===== src/rtl/cpu_pkg.sv =====
// ---------------------------------------------------------------------------
// cpu_pkg
// Shared definitions for the multicycle CPU control path: opcode values,
// ALU operation codes, datapath mux select encodings and the controller
// state encoding. No ports; imported by opcode_decode and control_unit.
// ---------------------------------------------------------------------------
package cpu_pkg;

    localparam int OPCODE_W = 6;
    localparam int STATE_W  = 4;

    // R-type opcodes (R1 = R2 op R3)
    localparam logic [5:0] OP_NOP  = 6'b000000;
    localparam logic [5:0] OP_ADD  = 6'b000001;
    localparam logic [5:0] OP_SUB  = 6'b000010;
    localparam logic [5:0] OP_OR   = 6'b000011;
    localparam logic [5:0] OP_AND  = 6'b000100;
    localparam logic [5:0] OP_XOR  = 6'b000101;
    localparam logic [5:0] OP_NOT  = 6'b000110;
    localparam logic [5:0] OP_SLT  = 6'b000111;
    localparam logic [5:0] OP_MOV  = 6'b001000;

    // I-type opcodes
    localparam logic [5:0] OP_ADDI = 6'b010001;
    localparam logic [5:0] OP_SUBI = 6'b010010;
    localparam logic [5:0] OP_ORI  = 6'b010011;
    localparam logic [5:0] OP_ANDI = 6'b010100;
    localparam logic [5:0] OP_XORI = 6'b010101;
    localparam logic [5:0] OP_SLTI = 6'b010111;
    localparam logic [5:0] OP_LI   = 6'b011000;
    localparam logic [5:0] OP_LUI  = 6'b011001;
    localparam logic [5:0] OP_LWI  = 6'b011011;
    localparam logic [5:0] OP_SWI  = 6'b011100;

    // Control-flow opcodes
    localparam logic [5:0] OP_BEQ  = 6'b100000;
    localparam logic [5:0] OP_BNE  = 6'b100001;
    localparam logic [5:0] OP_J    = 6'b100010;
    localparam logic [5:0] OP_HALT = 6'b111111;

    // ALU operation codes
    localparam logic [3:0] ALU_PASSA = 4'b0000;
    localparam logic [3:0] ALU_ADD   = 4'b0001;
    localparam logic [3:0] ALU_SUB   = 4'b0010;
    localparam logic [3:0] ALU_OR    = 4'b0011;
    localparam logic [3:0] ALU_AND   = 4'b0100;
    localparam logic [3:0] ALU_XOR   = 4'b0101;
    localparam logic [3:0] ALU_NOT   = 4'b0110;
    localparam logic [3:0] ALU_SLT   = 4'b0111;
    localparam logic [3:0] ALU_PASSB = 4'b1000;

    // ALU operand B select
    localparam logic [1:0] ASB_REGB = 2'b00;
    localparam logic [1:0] ASB_ONE  = 2'b01;
    localparam logic [1:0] ASB_SE   = 2'b10;
    localparam logic [1:0] ASB_ZE   = 2'b11;

    // PC source select
    localparam logic [1:0] PCS_ALU    = 2'b00;
    localparam logic [1:0] PCS_ALUREG = 2'b01;
    localparam logic [1:0] PCS_JUMP   = 2'b10;
    localparam logic [1:0] PCS_SEIMM  = 2'b11;

    // Controller states
    typedef enum logic [3:0] {
        ST_RST    = 4'd0,
        ST_FETCH  = 4'd1,
        ST_DECODE = 4'd2,
        ST_EXEC_R = 4'd3,
        ST_EXEC_I = 4'd4,
        ST_ALU_WB = 4'd5,
        ST_MEM_RD = 4'd6,
        ST_MEM_WB = 4'd7,
        ST_MEM_WR = 4'd8,
        ST_BRANCH = 4'd9,
        ST_JUMP   = 4'd10,
        ST_HALT   = 4'd11
    } state_t;

endpackage


===== src/rtl/opcode_decode.sv =====
// ---------------------------------------------------------------------------
// opcode_decode
// Combinational opcode classifier for the control unit.
// Ports:
//   opcode    in  OPW  instruction opcode field
//   is_rtype  out 1    register-register ALU op (ADD..MOV, excludes NOP)
//   is_itype  out 1    immediate ALU op, LI or LUI
//   uses_ze   out 1    immediate operand is zero-extended
//   is_load   out 1    LWI
//   is_store  out 1    SWI
//   is_branch out 1    BEQ / BNE
//   is_jump   out 1    J
//   is_halt   out 1    HALT or any unassigned opcode
//   alu_op    out 4    ALU operation used in the execute cycle
// NOP is the only opcode that raises none of the class flags.
// ---------------------------------------------------------------------------
module opcode_decode
    import cpu_pkg::*;
#(
    parameter int OPW = OPCODE_W
) (
    input  logic [OPW-1:0] opcode,
    output logic           is_rtype,
    output logic           is_itype,
    output logic           uses_ze,
    output logic           is_load,
    output logic           is_store,
    output logic           is_branch,
    output logic           is_jump,
    output logic           is_halt,
    output logic [3:0]     alu_op
);

    // Classify the opcode; arithmetic/logic opcodes carry their ALU code in bits [3:0]
    always_comb begin
        is_rtype  = 1'b0;
        is_itype  = 1'b0;
        uses_ze   = 1'b0;
        is_load   = 1'b0;
        is_store  = 1'b0;
        is_branch = 1'b0;
        is_jump   = 1'b0;
        is_halt   = 1'b0;
        alu_op    = ALU_PASSA;
        case (opcode)
            OP_NOP: begin
                alu_op = ALU_PASSA;
            end
            OP_ADD, OP_SUB, OP_OR, OP_AND, OP_XOR, OP_NOT, OP_SLT: begin
                is_rtype = 1'b1;
                alu_op   = opcode[3:0];
            end
            OP_MOV: begin
                // MOV's low opcode bits would read as PASSB; it copies operand A
                is_rtype = 1'b1;
                alu_op   = ALU_PASSA;
            end
            OP_ADDI, OP_SUBI, OP_SLTI: begin
                is_itype = 1'b1;
                alu_op   = opcode[3:0];
            end
            OP_ORI, OP_ANDI, OP_XORI: begin
                is_itype = 1'b1;
                uses_ze  = 1'b1;
                alu_op   = opcode[3:0];
            end
            OP_LI: begin
                is_itype = 1'b1;
                alu_op   = ALU_PASSB;
            end
            OP_LUI: begin
                is_itype = 1'b1;
                uses_ze  = 1'b1;
                alu_op   = ALU_PASSB;
            end
            OP_LWI: begin
                is_load = 1'b1;
            end
            OP_SWI: begin
                is_store = 1'b1;
            end
            OP_BEQ, OP_BNE: begin
                is_branch = 1'b1;
            end
            OP_J: begin
                is_jump = 1'b1;
            end
            default: begin
                // HALT and every unassigned opcode stop the machine
                is_halt = 1'b1;
            end
        endcase
    end

endmodule


===== src/rtl/control_unit.sv =====
// ---------------------------------------------------------------------------
// control_unit
// Multicycle FSM controller for the CPU datapath. Sequences FETCH, DECODE,
// EXECUTE, MEMORY and WRITEBACK cycles from the instruction register opcode.
// Outputs are Moore-style: decoded from the state register plus the opcode,
// so asserting reset zeroes every control line without waiting for a clock.
// Ports:
//   clk        in  1    rising-edge clock
//   reset      in  1    asynchronous reset, active low
//   IReg_out   in  32   instruction register (opcode = [31:26])
//   PCWrite, MemRead, IRWrite, MemWrite, MemtoReg, ALUSrcA, RegWrite,
//   BranchType, LUI, SW           out 1 each datapath controls
//   PCSource   out 2    PC input select
//   ALUSrcB    out 2    ALU operand B select
//   ALUOp      out 4    ALU operation
//   halted     out 1    high while in HALT
//   state      out STW  current state (debug)
// ---------------------------------------------------------------------------
module control_unit
    import cpu_pkg::*;
#(
    parameter int OPW = OPCODE_W,
    parameter int STW = STATE_W
) (
    input  logic           clk,
    input  logic           reset,
    input  logic [31:0]    IReg_out,
    output logic           PCWrite,
    output logic           MemRead,
    output logic           IRWrite,
    output logic           MemWrite,
    output logic           MemtoReg,
    output logic           ALUSrcA,
    output logic           RegWrite,
    output logic           BranchType,
    output logic           LUI,
    output logic           SW,
    output logic [1:0]     PCSource,
    output logic [1:0]     ALUSrcB,
    output logic [3:0]     ALUOp,
    output logic           halted,
    output logic [STW-1:0] state
);

    state_t         state_r;
    state_t         next_state_s;
    logic [OPW-1:0] opcode_s;
    logic           is_rtype_s;
    logic           is_itype_s;
    logic           uses_ze_s;
    logic           is_load_s;
    logic           is_store_s;
    logic           is_branch_s;
    logic           is_jump_s;
    logic           is_halt_s;
    logic [3:0]     alu_op_s;
    logic           unused_ir_s;

    assign opcode_s    = IReg_out[31 -: OPW];
    // Operand fields belong to the datapath; the controller only looks at the opcode
    assign unused_ir_s = ^IReg_out[31-OPW:0];
    assign state       = STW'(state_r);

    opcode_decode #(
        .OPW (OPW)
    ) u_opcode_decode (
        .opcode    (opcode_s),
        .is_rtype  (is_rtype_s),
        .is_itype  (is_itype_s),
        .uses_ze   (uses_ze_s),
        .is_load   (is_load_s),
        .is_store  (is_store_s),
        .is_branch (is_branch_s),
        .is_jump   (is_jump_s),
        .is_halt   (is_halt_s),
        .alu_op    (alu_op_s)
    );

    // State register with asynchronous active-low reset
    always_ff @(posedge clk or negedge reset) begin
        if (!reset) begin
            state_r <= ST_RST;
        end else begin
            state_r <= next_state_s;
        end
    end

    // Next-state selection; DECODE dispatches on the opcode class
    always_comb begin
        next_state_s = state_r;
        case (state_r)
            ST_RST:    next_state_s = ST_FETCH;
            ST_FETCH:  next_state_s = ST_DECODE;
            ST_DECODE: begin
                if (is_halt_s) begin
                    next_state_s = ST_HALT;
                end else if (is_rtype_s) begin
                    next_state_s = ST_EXEC_R;
                end else if (is_itype_s) begin
                    next_state_s = ST_EXEC_I;
                end else if (is_load_s) begin
                    next_state_s = ST_MEM_RD;
                end else if (is_store_s) begin
                    next_state_s = ST_MEM_WR;
                end else if (is_branch_s) begin
                    next_state_s = ST_BRANCH;
                end else if (is_jump_s) begin
                    next_state_s = ST_JUMP;
                end else begin
                    // NOP: nothing to execute
                    next_state_s = ST_FETCH;
                end
            end
            ST_EXEC_R: next_state_s = ST_ALU_WB;
            ST_EXEC_I: next_state_s = ST_ALU_WB;
            ST_ALU_WB: next_state_s = ST_FETCH;
            ST_MEM_RD: next_state_s = ST_MEM_WB;
            ST_MEM_WB: next_state_s = ST_FETCH;
            ST_MEM_WR: next_state_s = ST_FETCH;
            ST_BRANCH: next_state_s = ST_FETCH;
            ST_JUMP:   next_state_s = ST_FETCH;
            ST_HALT:   next_state_s = ST_HALT;
            default:   next_state_s = ST_RST;
        endcase
    end

    // Moore output decode; every line defaults low and is raised per state
    always_comb begin
        PCWrite    = 1'b0;
        MemRead    = 1'b0;
        IRWrite    = 1'b0;
        MemWrite   = 1'b0;
        MemtoReg   = 1'b0;
        ALUSrcA    = 1'b0;
        RegWrite   = 1'b0;
        BranchType = 1'b0;
        LUI        = 1'b0;
        SW         = 1'b0;
        PCSource   = PCS_ALU;
        ALUSrcB    = ASB_REGB;
        ALUOp      = ALU_PASSA;
        halted     = 1'b0;
        case (state_r)
            ST_FETCH: begin
                MemRead  = 1'b1;
                IRWrite  = 1'b1;
                ALUSrcB  = ASB_ONE;
                ALUOp    = ALU_ADD;
                PCSource = PCS_ALU;
                PCWrite  = 1'b1;
            end
            ST_DECODE: begin
                // SW is raised early so register A reads R1 before the store
                SW = is_store_s;
            end
            ST_EXEC_R: begin
                ALUSrcA = 1'b1;
                ALUSrcB = ASB_REGB;
                ALUOp   = alu_op_s;
            end
            ST_EXEC_I: begin
                ALUSrcA = 1'b1;
                ALUSrcB = uses_ze_s ? ASB_ZE : ASB_SE;
                ALUOp   = alu_op_s;
            end
            ST_ALU_WB: begin
                RegWrite = 1'b1;
                LUI      = (opcode_s == OP_LUI);
            end
            ST_MEM_WB: begin
                RegWrite = 1'b1;
                MemtoReg = 1'b1;
            end
            ST_MEM_WR: begin
                MemWrite = 1'b1;
                SW       = 1'b1;
            end
            ST_BRANCH: begin
                // PC update is gated by the datapath's branch condition, not PCWrite
                PCSource   = PCS_SEIMM;
                BranchType = (opcode_s == OP_BNE);
            end
            ST_JUMP: begin
                PCSource = PCS_JUMP;
                PCWrite  = 1'b1;
            end
            ST_HALT: begin
                halted = 1'b1;
            end
            default: begin
                // RST and MEM_RD drive no controls
                halted = 1'b0;
            end
        endcase
    end

endmodule


===== config.mk =====
export PLATFORM = ihp-sg13g2
export DESIGN_NAME = control_unit
export DESIGN_NICKNAME = d
export VERILOG_FILES = /design/src/rtl/cpu_pkg.sv /design/src/rtl/opcode_decode.sv /design/src/rtl/control_unit.sv
export SDC_FILE = /design/constraint.sdc
export NUM_CORES = 1
export LEC_CHECK = 0
export BUFFER_PORTS_ARGS = -buffer_cell sg13g2_buf_2
export CAP_MARGIN = 20
export CELL_PAD_IN_SITES_DETAIL_PLACEMENT = 1
export CELL_PAD_IN_SITES_GLOBAL_PLACEMENT = 1
export CORE_UTILIZATION = 30
export DETAILED_ROUTE_END_ITERATION = 12
export MAX_ROUTING_LAYER = Metal4
export PLACE_DENSITY = 0.79
export RECOVER_POWER = 50
export SYNTH_ARGS = -nofsm -noshare
export SYNTH_HDL_FRONTEND = slang
export SYNTH_HIERARCHICAL = 1
export SYNTH_SLANG_ARGS = --single-unit

===== constraint.sdc =====
create_clock -name clk -period 1.2 [get_ports clk]
set_input_delay 0.18 -clock clk [delete_from_list [all_inputs] [get_ports clk]]
set_output_delay 0.18 -clock clk [all_outputs]
set_load 0.1 [all_outputs]

==> flow_metrics.py, run 1 <==
metrics = {
    "floorplan": {
        "dieWidth_um": 103,
        "core_area_um2": 4350,
        "ios": 57,
        "initial_core_util_pct": 32.0,
        "taps": 0,
        "rows": 17,
        "die_h_um": 103,
        "dieArea_um2": 10600,
    },
    "yosys": {
        "ys_seq_elements": 4,
        "syn_area_um2": 1390,
        "yosysUniqueCellTypes": 29,
        "yosys_warnings": 4,
        "avgSynthCellArea_um2": 10.9,
        "synth_cells": 127,
        "yosysSeqAreaShare_pct": 14.1,
        "synth_fp_nets": 161,
    },
    "power_and_ir_drop": {
        "p_sw_uw": 1490,
        "power_per_cell_area_nw_per_um2": 1000,
        "p_clk_share_pct": 3.7,
        "power_frac_comb_pct": 83.5,
        "p_int_uw": 1110,
        "p_leak_uw": 0.115,
        "totalPowerFinal_uw": 2600,
        "ir_drop_mv": 4.31,
        "seq_power_share_pct": 12.8,
        "swShare_pct": 57.5,
    },
    "clock_tree": {
        "clock-root-buffer": "buf_2",
        "worstSkewPairLatency_ns": 0.16,
        "cts_hold_buf": 0,
        "cts_num_sinks": 4,
        "cts_made_buffers": 3,
        "cts_buffer_depth": 2,
        "cts_max_level": 1,
        "cts_tree": "built",
        "clkSlewWorstSetupHoldPaths_ns": 0.04,
    },
    "global_route": {
        "grt_first_pass_wirelength_um": 8130,
        "grt_max_degree": 9,
        "antenna_found_initial": 0,
        "grt_pass1_vias": 1163,
        "grt_usage_pct": 9.60,
        "grt_overflow": 0,
    },
    "finish": {
        "syn_to_final_growth_pct": 86.3,
        "largest_reg_flops": 4,
        "antenna_cells": 0,
        "drive_gt1_share_pct": 40.6,
        "fin_cells": 202,
        "fin_nets": 238,
    },
    "outcome": {
        "status": "finished with violations",
        "violations": "setup timing",
    },
    "timing": {
        "relSlewSlack_pct": 83.4,
        "drv_fanout": 0,
        "fin_setup_tns_ns": -0.0130,
        "clock-skew-final_ns": 0.0146,
        "holdWs_ns": 0.266,
        "setup_ws_ns": -0.0118,
        "setup_viol": 2,
        "rsz0062_at_grt": "yes",
        "finalCritPeriodShare_pct": 101,
        "fin_crit_ns": 1.21,
        "tightest_slew_ns": 0.417,
        "max_freq_ghz": 0.825,
        "report.final.slew_viol_count": 0,
        "finalHoldViolCount": 0,
    },
    "hold_path": {
        "hold_path.class": "input port to async pin",
    },
    "critical_path": {
        "r2r_end": "state[3]$_DFF_PN0_",
        "r2r_slack_ns": 0.23,
        "reg2reg_from": "state[3]$_DFF_PN0_",
        "reg2reg_depth": 6,
        "end_kind": "flip-flop",
        "cpPeakStageDelay_ns": 0.16,
        "start_kind": "input port",
        "path_max_fanout": 6,
        "path_cells": "buf_4, nor2b_1, o21ai_1, o21ai_1, a221oi_1, buf_2, or2_1, or2_1, o21ai_1, nand3_1",
        "arrival_ns": 1.24,
        "cp.required_ns": 1.23,
        "crit_top_cell": "o21ai_1",
        "worstSetupPathType": "input port to flip-flop",
        "crit_slowest_cell": "nor2b_1",
    },
    "detailed_routing": {
        "drt-wirelength-per-cell_um": 28.7,
        "drc": 0,
        "routed_via_density": 6.27,
        "antenna_left": 0,
        "wl_metal2_um": 3290,
        "drtPass1Iterations": 4,
        "num_vias": 1266,
        "routed-wl-metal3_um": 2110,
        "dr.max_layer_used": "Metal4",
        "wl_metal4_um": 405,
        "drtIter0Drc": 136,
        "wirelength_um": 5810,
    },
    "placed_design": {
        "port_buffers": 30,
        "gp_congestion": 0.598,
        "dp_cells": 183,
        "place_ws_ns": -0.0586,
        "hpwlAfterDp_um": 4070,
    },
    "flow_run": {
        "max_cap_viol_count": 0,
    },
}
[metrics by stage]
stage	cell area (um^2)	util, %
finish	2590	59.5
floorplan	1520	-
CTS	2420	55.6
detailed placement	2250	51.8
global placement	2250	51.8
global route	2590	59.5
[per-layer routing]
metal / GRT usage [%] / up-vias
Metal3: 8.01 / 59
Metal1: - / 586
Metal2: 20.9 / 621
Metal4: 0.413 / 0
Metal5: - / -
[critical path, delay by kind of cell]
| kind | cells | cell delay [ns] |
|---|---|---|
| simple gates | 4 | 0.50 |
| buf+inv | 2 | 0.22 |
| compound gates | 4 | 0.35 |
[area by class of cell]
class / count / area [um^2]
clock buffers: 3 / 27.2
flip-flops and latches: 4 / 203
inverters: 9 / 63.5
repair buffers: 80 / 1170
multi-input cells: 106 / 1120
fillers: 309 / 1760
[cells in the final DEF, fill, tap and decap left out, types with 4 or more instances in the layout]
cell type,n
dfrbpq_2,4
nand3_1,5
nand2_1,9
nor2_2,6
a21oi_2,5
nand2b_1,8
nor2_1,9
nor3_2,6
a21oi_1,8
buf_16,11
o21ai_1,7
nand2_2,4
inv_1,5
nor3_1,8
buf_2,23
nor2b_1,4
buf_8,7
buf_1,39
[cells in the mapped netlist, drive strengths merged]
master   n  area (um^2)
a21oi   13          123
a221oi   1         14.5
a22oi    3         32.5
and2     4         36.3
buf      8          161
dfrbpq   4          196
inv      9         49.0
mux2     1         18.1
nand2   13         98.0
nand2b   8         72.6
nand3    5         45.4
nand3b   3         38.1
nand4    2         21.8
nor2    15          109
nor2b    7         70.8
nor3    14          127
nor4     4         43.5
o21ai    7         63.5
or2      3         27.2
or3      1         12.7
xnor2    1         14.5
xor2     1         14.5
[power groups by stage]
stage	Clock [uW]	Combinational [uW]	Sequential (uW)
after floorplan	0	1210	500
after global placement	0	1950	328
after detailed placement	0	2010	329
after CTS	87.7	2060	331
after global routing	109	2270	343
final	95.9	2170	334
[how the worst max path moves through the flow]
stage,start,endpoint
finish,IReg_out[27],state[0]$_DFF_PN0_
CTS,IReg_out[29],SW
global route,IReg_out[27],state[0]$_DFF_PN0_
global placement,IReg_out[27],state[0]$_DFF_PN0_
floorplan,state[1]$_DFF_PN0_,ALUOp[1]
detailed placement,IReg_out[28],state[0]$_DFF_PN0_
[what timing repair did]
| action | CTS | global route |
|---|---|---|
| pin swaps | 8 | 12 |
| resized for setup | 18 | 20 |
| endpoints found under the setup margin | 10 | 12 |
| setup buffers | 6 | 11 |
[logic make-up after synthesis]
logic type | count (synthesis) | synth area share [%]
buffers and inverters | 17 | 15.1
xor gates and xnor gates | 2 | 2.09
and+or+nand+nor | 79 | 50.5
AOI/OAI and AO/OA | 24 | 16.8
muxes | 1 | 1.31
DFF | 4 | 14.1
Power figures use the tool's default switching activity.
==> inputs of run 2 (changes only) <==
CORE_MARGIN = 30   (was default)
CTS_CLUSTER_DIAMETER = 80   (was default)
PLACE_DENSITY = default   (was 0.79)
PLACE_DENSITY_LB_ADDON = 0.2   (was default)
==> run 2 against run 1 <==
  * The run now ends clean
  * Setup slack gained 0.016 ns
  * Via count shrank 10%
  * Count of clock-buffer cells in the layout is the same
  * Register-to-register slack is essentially flat
  * Cell area shrank 2.0%
  * Critical path type is now input port to primary output
==> flow_metrics.py, run 2 (synthesis results as in run 1) <==
metrics = {
    "outcome": {
        "status": "finished clean",
    },
    "floorplan": {
        "ios": 57,
        "taps": 0,
        "initial_core_util_pct": 32.0,
        "rows": 17,
        "dieWidth_um": 128,
        "dieArea_um2": 16400,
        "core_area_um2": 4350,
        "die_h_um": 128,
    },
    "finish": {
        "antenna_cells": 0,
        "drive_gt1_share_pct": 38.7,
        "fill_cells": 313,
        "fin_nets": 230,
        "largest_reg_flops": 4,
        "syn_to_final_growth_pct": 82.5,
        "final_cell_mix": "buf_1 (35), buf_2 (20), buf_16 (13)",
        "multiInputGateArea_um2": 1120,
        "final_core_util_pct": 58.3,
        "regArea_um2": 203,
        "stdcell_area_um2": 2540,
        "mostFrequentLayoutCell": "buf_1",
    },
    "detailed_routing": {
        "antenna_left": 0,
        "drc": 0,
        "drtPass1Iterations": 4,
        "drt-wirelength-per-cell_um": 26.9,
        "drtIter0Drc": 47,
        "num_vias": 1134,
        "wirelength_um": 5220,
        "routed_via_density": 5.85,
    },
    "clock_tree": {
        "cts_num_sinks": 4,
        "cts_buffer_depth": 2,
        "clkSlewWorstSetupHoldPaths_ns": 0.03,
        "cts_made_buffers": 3,
        "cts_hold_buf": 0,
        "cts_tree": "built",
        "worstSkewPairLatency_ns": 0.13,
        "cts_max_level": 1,
        "clock-root-buffer": "buf_2",
    },
    "placed_design": {
        "port_buffers": 30,
        "place_area_um2": 2280,
        "gp_congestion": 0.613,
        "hpwlAfterDp_um": 4080,
        "place_ws_ns": -0.122,
    },
    "timing": {
        "fin_setup_tns_ns": 0,
        "finalCritPeriodShare_pct": 99.6,
        "relSlewSlack_pct": 82.4,
        "max_freq_ghz": 0.836,
        "finalHoldViolCount": 0,
        "tightest_slew_ns": 0.442,
        "report.final.slew_viol_count": 0,
        "fin_crit_ns": 1.20,
        "setup_ws_ns": 0.00454,
        "setup_viol": 0,
        "drv_fanout": 0,
        "holdWs_ns": 0.290,
        "rsz0062_at_grt": "yes",
        "clock-skew-final_ns": 0.000937,
    },
    "critical_path": {
        "end_kind": "primary output",
        "worstSetupPathType": "input port to primary output",
        "reg2reg_from": "state[3]$_DFF_PN0_",
        "cp.required_ns": 1.02,
        "arrival_ns": 1.02,
        "start_kind": "input port",
        "crit_start": "IReg_out[28]",
        "path_max_fanout": 8,
    },
    "power_and_ir_drop": {
        "power_per_cell_area_nw_per_um2": 1030,
        "p_leak_uw": 0.120,
        "ir_drop_mv": 8.81,
    },
    "flow_run": {
        "max_cap_viol_count": 0,
    },
    "hold_path": {
        "hold_path.class": "input port to async pin",
    },
    "global_route": {
        "grt_usage_pct": 5.92,
        "grt_max_degree": 9,
        "grt_first_pass_wirelength_um": 7980,
        "antenna_found_initial": 0,
        "grt_overflow": 0,
        "grt_pass1_vias": 1184,
    },
}
[run 2: changes by cell type in the layout (fill, tap and decap cells not counted), sizes merged]
cell,before,now
buf,83,75
[run 2: worst paths after layout]
| check | cells after the start | end | slack [ns] |
|---|---|---|---|
| min reg2reg | 2 | state[0]$_DFF_PN0_ | 0.44 |
| max | 9 | ALUSrcB[0] | 0.005 |
| max in group asynchronous | 1 | state[2]$_DFF_PN0_ | 0.89 |
| min in group clk | 2 | state[0]$_DFF_PN0_ | 0.44 |
| max reg2reg | 6 | state[3]$_DFF_PN0_ | 0.24 |
| min | 1 | state[0]$_DFF_PN0_ | 0.29 |
[run 2: area by class of cell]
type / instances / area share [%]
Inverter: 9 / 2.07
Sequential cell: 4 / 8.01
Clock buffer: 3 / 1.07
Multi-Input combinational cell: 106 / 44.1
Timing Repair Buffer: 72 / 44.8
[run 2: critical path, cell delays in order]
cell	delay [ns]
buf_16	0.06
buf_16	0.07
nor2b_2	0.08
mux2_1	0.13
nand2_2	0.05
a21oi_2	0.09
a21oi_2	0.08
nor3_2	0.14
buf_16	0.13
[run 2: report_power, final]
| group | total, uW | switching (uW) | internal, uW |
|---|---|---|---|
| sequential | 337 | 64.4 | 272 |
| clock | 80.4 | 31.7 | 48.7 |
| combinational | 2200 | 1350 | 848 |
[run 2: routing by layer]
layer / GRT usage [%] / wire, um / vias to the layer above
Metal1: - / - / 573
Metal2: 11.9 / 2980 / 532
Metal3: 5.90 / 2130 / 29
Metal4: 0 / 99 / 0
Metal5: - / 0 / -
[run 2: through the flow]
step | total power, uW | cells
after floorplan | 1710 | 127
final | 2620 | 194
after global placement | 2340 | 187
after CTS | 2510 | 191
after global routing | 2720 | 194
after detailed placement | 2380 | 187
[run 2: repair_timing]
action                     CTS  global route
setup buffers                1             3
setup endpoints to repair   12            17
gates resized for setup     18            13
pin swaps                   10            10
==> inputs of run 3 (changes only) <==
CELL_PAD_IN_SITES_DETAIL_PLACEMENT = 0   (was 1)
==> run 3 against run 2 <==
  * The run now ends with setup timing unresolved
  * Global-route usage shrank 1.1 points
  * Total power decreased by 1.3%
  * Setup slack worse by 0.0076 ns
  * Combinational power hardly changed
  * Non-clock buffer count up 6
  * Register-to-register slack hardly changed
  * Count of clock-buffer cells in the layout unchanged
  * Fmax is 0.63% lower
  * Utilization is 1.2 points higher
  * Routed wire length fell by 18%
  * Clock power hardly changed
==> flow_metrics.py, run 3 (synthesis results as in run 1) <==
metrics = {
    "timing": {
        "drv_fanout": 0,
        "finalHoldViolCount": 0,
        "fin_crit_ns": 1.20,
        "clock-skew-final_ns": 0.00225,
        "setup_ws_ns": -0.00308,
        "relSlewSlack_pct": 83.1,
        "max_freq_ghz": 0.831,
        "setup_viol": 1,
        "report.final.slew_viol_count": 0,
        "rsz0062_at_grt": "yes",
        "tightest_slew_ns": 0.425,
        "finalCritPeriodShare_pct": 100,
    },
    "critical_path": {
        "reg2reg_depth": 6,
        "cp.required_ns": 1.02,
        "crit_family": "simple AND/OR/NAND/NOR gates",
        "arrival_ns": 1.02,
        "r2r_end": "state[3]$_DFF_PN0_",
        "cp_num_buf_inv": 4,
        "crit_slowest_cell": "nor4_2",
        "cpPeakStageDelay_ns": 0.21,
        "start_kind": "input port",
        "path_max_fanout": 7,
        "end_kind": "primary output",
        "worstSetupPathType": "input port to primary output",
        "reg2reg_from": "state[3]$_DFF_PN0_",
        "r2r_slack_ns": 0.25,
        "crit_top_cell": "buf_8",
        "path_cells": "buf_8, buf_8, nor2_2, nand4_1, buf_1, nor4_2, buf_16",
    },
    "placed_design": {
        "port_buffers": 30,
        "place_area_um2": 2280,
        "place_ws_ns": -0.0721,
        "gp_congestion": 0.613,
        "hpwlAfterDp_um": 3460,
    },
    "power_and_ir_drop": {
        "ir_drop_mv": 9.46,
        "p_leak_uw": 0.138,
        "power_per_cell_area_nw_per_um2": 998,
        "totalPowerFinal_uw": 2580,
    },
    "detailed_routing": {
        "drc": 0,
        "drt-wirelength-per-cell_um": 21.5,
        "antenna_left": 0,
        "routed_via_density": 5.55,
        "wirelength_um": 4300,
        "drtPass1Iterations": 4,
        "wl_metal2_um": 2300,
        "drtIter0Drc": 40,
        "wl_metal4_um": 38,
        "routed-wl-metal3_um": 1960,
        "num_vias": 1110,
    },
    "finish": {
        "syn_to_final_growth_pct": 86.3,
        "fin_nets": 236,
        "largest_reg_flops": 4,
        "final_core_util_pct": 59.5,
        "final_cell_mix": "buf_1 (39), buf_2 (23), buf_16 (13)",
        "antenna_cells": 0,
        "stdcell_area_um2": 2590,
        "mostFrequentLayoutCell": "buf_1",
        "drive_gt1_share_pct": 38.0,
    },
    "clock_tree": {
        "cts_tree": "built",
        "cts_hold_buf": 0,
        "cts_made_buffers": 3,
        "cts_num_sinks": 4,
        "worstSkewPairLatency_ns": 0.13,
        "cts_max_level": 1,
        "clock-root-buffer": "buf_2",
        "cts_buffer_depth": 2,
        "clkSlewWorstSetupHoldPaths_ns": 0.03,
    },
    "global_route": {
        "grt_pass1_vias": 1100,
        "grt_first_pass_wirelength_um": 6520,
        "grt_usage_pct": 4.78,
        "grt_overflow": 0,
        "grt_max_degree": 9,
        "grt_use_metal2_pct": 8.72,
        "gr-usage-metal4_pct": 0,
        "grtUsagemetal3_pct": 5.44,
        "grt.busiest_layer": "Metal2",
        "antenna_found_initial": 0,
    },
    "floorplan": {
        "dieArea_um2": 16400,
        "ios": 57,
        "rows": 17,
        "die_h_um": 128,
        "dieWidth_um": 128,
        "taps": 0,
        "core_area_um2": 4350,
        "initial_core_util_pct": 32.0,
    },
    "flow_run": {
        "max_cap_viol_count": 0,
    },
    "hold_path": {
        "hold_path.class": "input port to async pin",
    },
    "outcome": {
        "status": "finished with violations",
        "violations": "setup timing",
    },
}
==> run 3: cell types whose count changed in the layout (fill, tap and decap cells not counted), sizes merged <==
cell  before  now
buf       75   81
==> run 3: timing repair <==
item,in CTS,in global routing
endpoints found under the setup margin,11,15
resized for setup,14,17
pin swaps,9,9
setup buffers,2,8
==> run 3: worst max-delay path by stage <==
stage          cells after the start  slack (ns)                 end          startpoint
6_report                           7      -0.003                 LUI        IReg_out[27]
4_1_cts                            3      -0.004          BranchType  state[2]$_DFF_PN0_
2_1_floorplan                      5       -0.39            ALUOp[1]  state[1]$_DFF_PN0_
3_5_place_dp                       6       -0.07          BranchType        IReg_out[28]
5_1_grt                            4       -0.06                 LUI  state[0]$_DFF_PN0_
3_3_place_gp                      10       -0.04  state[0]$_DFF_PN0_        IReg_out[28]
==> run 3: cell type report <==
type,instances,area (um^2)
flip-flops and latches,4,203
repair buffers,78,1200
fillers,244,1760
inverters,9,52.6
clock buffers,3,27.2
multi-input cells,106,1110
==> run 3: metrics by stage <==
step	hold slack, ns	instances	setup TNS [ns]
detailed placement	0.380	187	-0.286
CTS	0.240	192	-0.00528
global placement	0.375	187	-0.160
floorplan	0.277	127	-3.86
global route	0.281	200	-0.100
finish	0.281	200	-0.00308
==> run 3: worst reg2reg max path: stages, from the launching register on <==
cell and delay (ns):
dfrbpq_2 0.21, buf_2 0.13, buf_1 0.11, nand2b_1 0.14
nor3_1 0.13, a22oi_1 0.08, inv_1 0.04
==> run 3: per-layer routing <==
metal   part of all wire [%]  up-vias
Metal5                     0        -
Metal4                  0.88        0
Metal3                    46       12
Metal2                    54      515
Metal1                     -      583
==> run 3: report_power, final <==
part	switching (uW)	total, uW	internal, uW
Clock	31.7	80.4	48.7
Sequential	56.4	328	272
Combinational	1320	2170	852
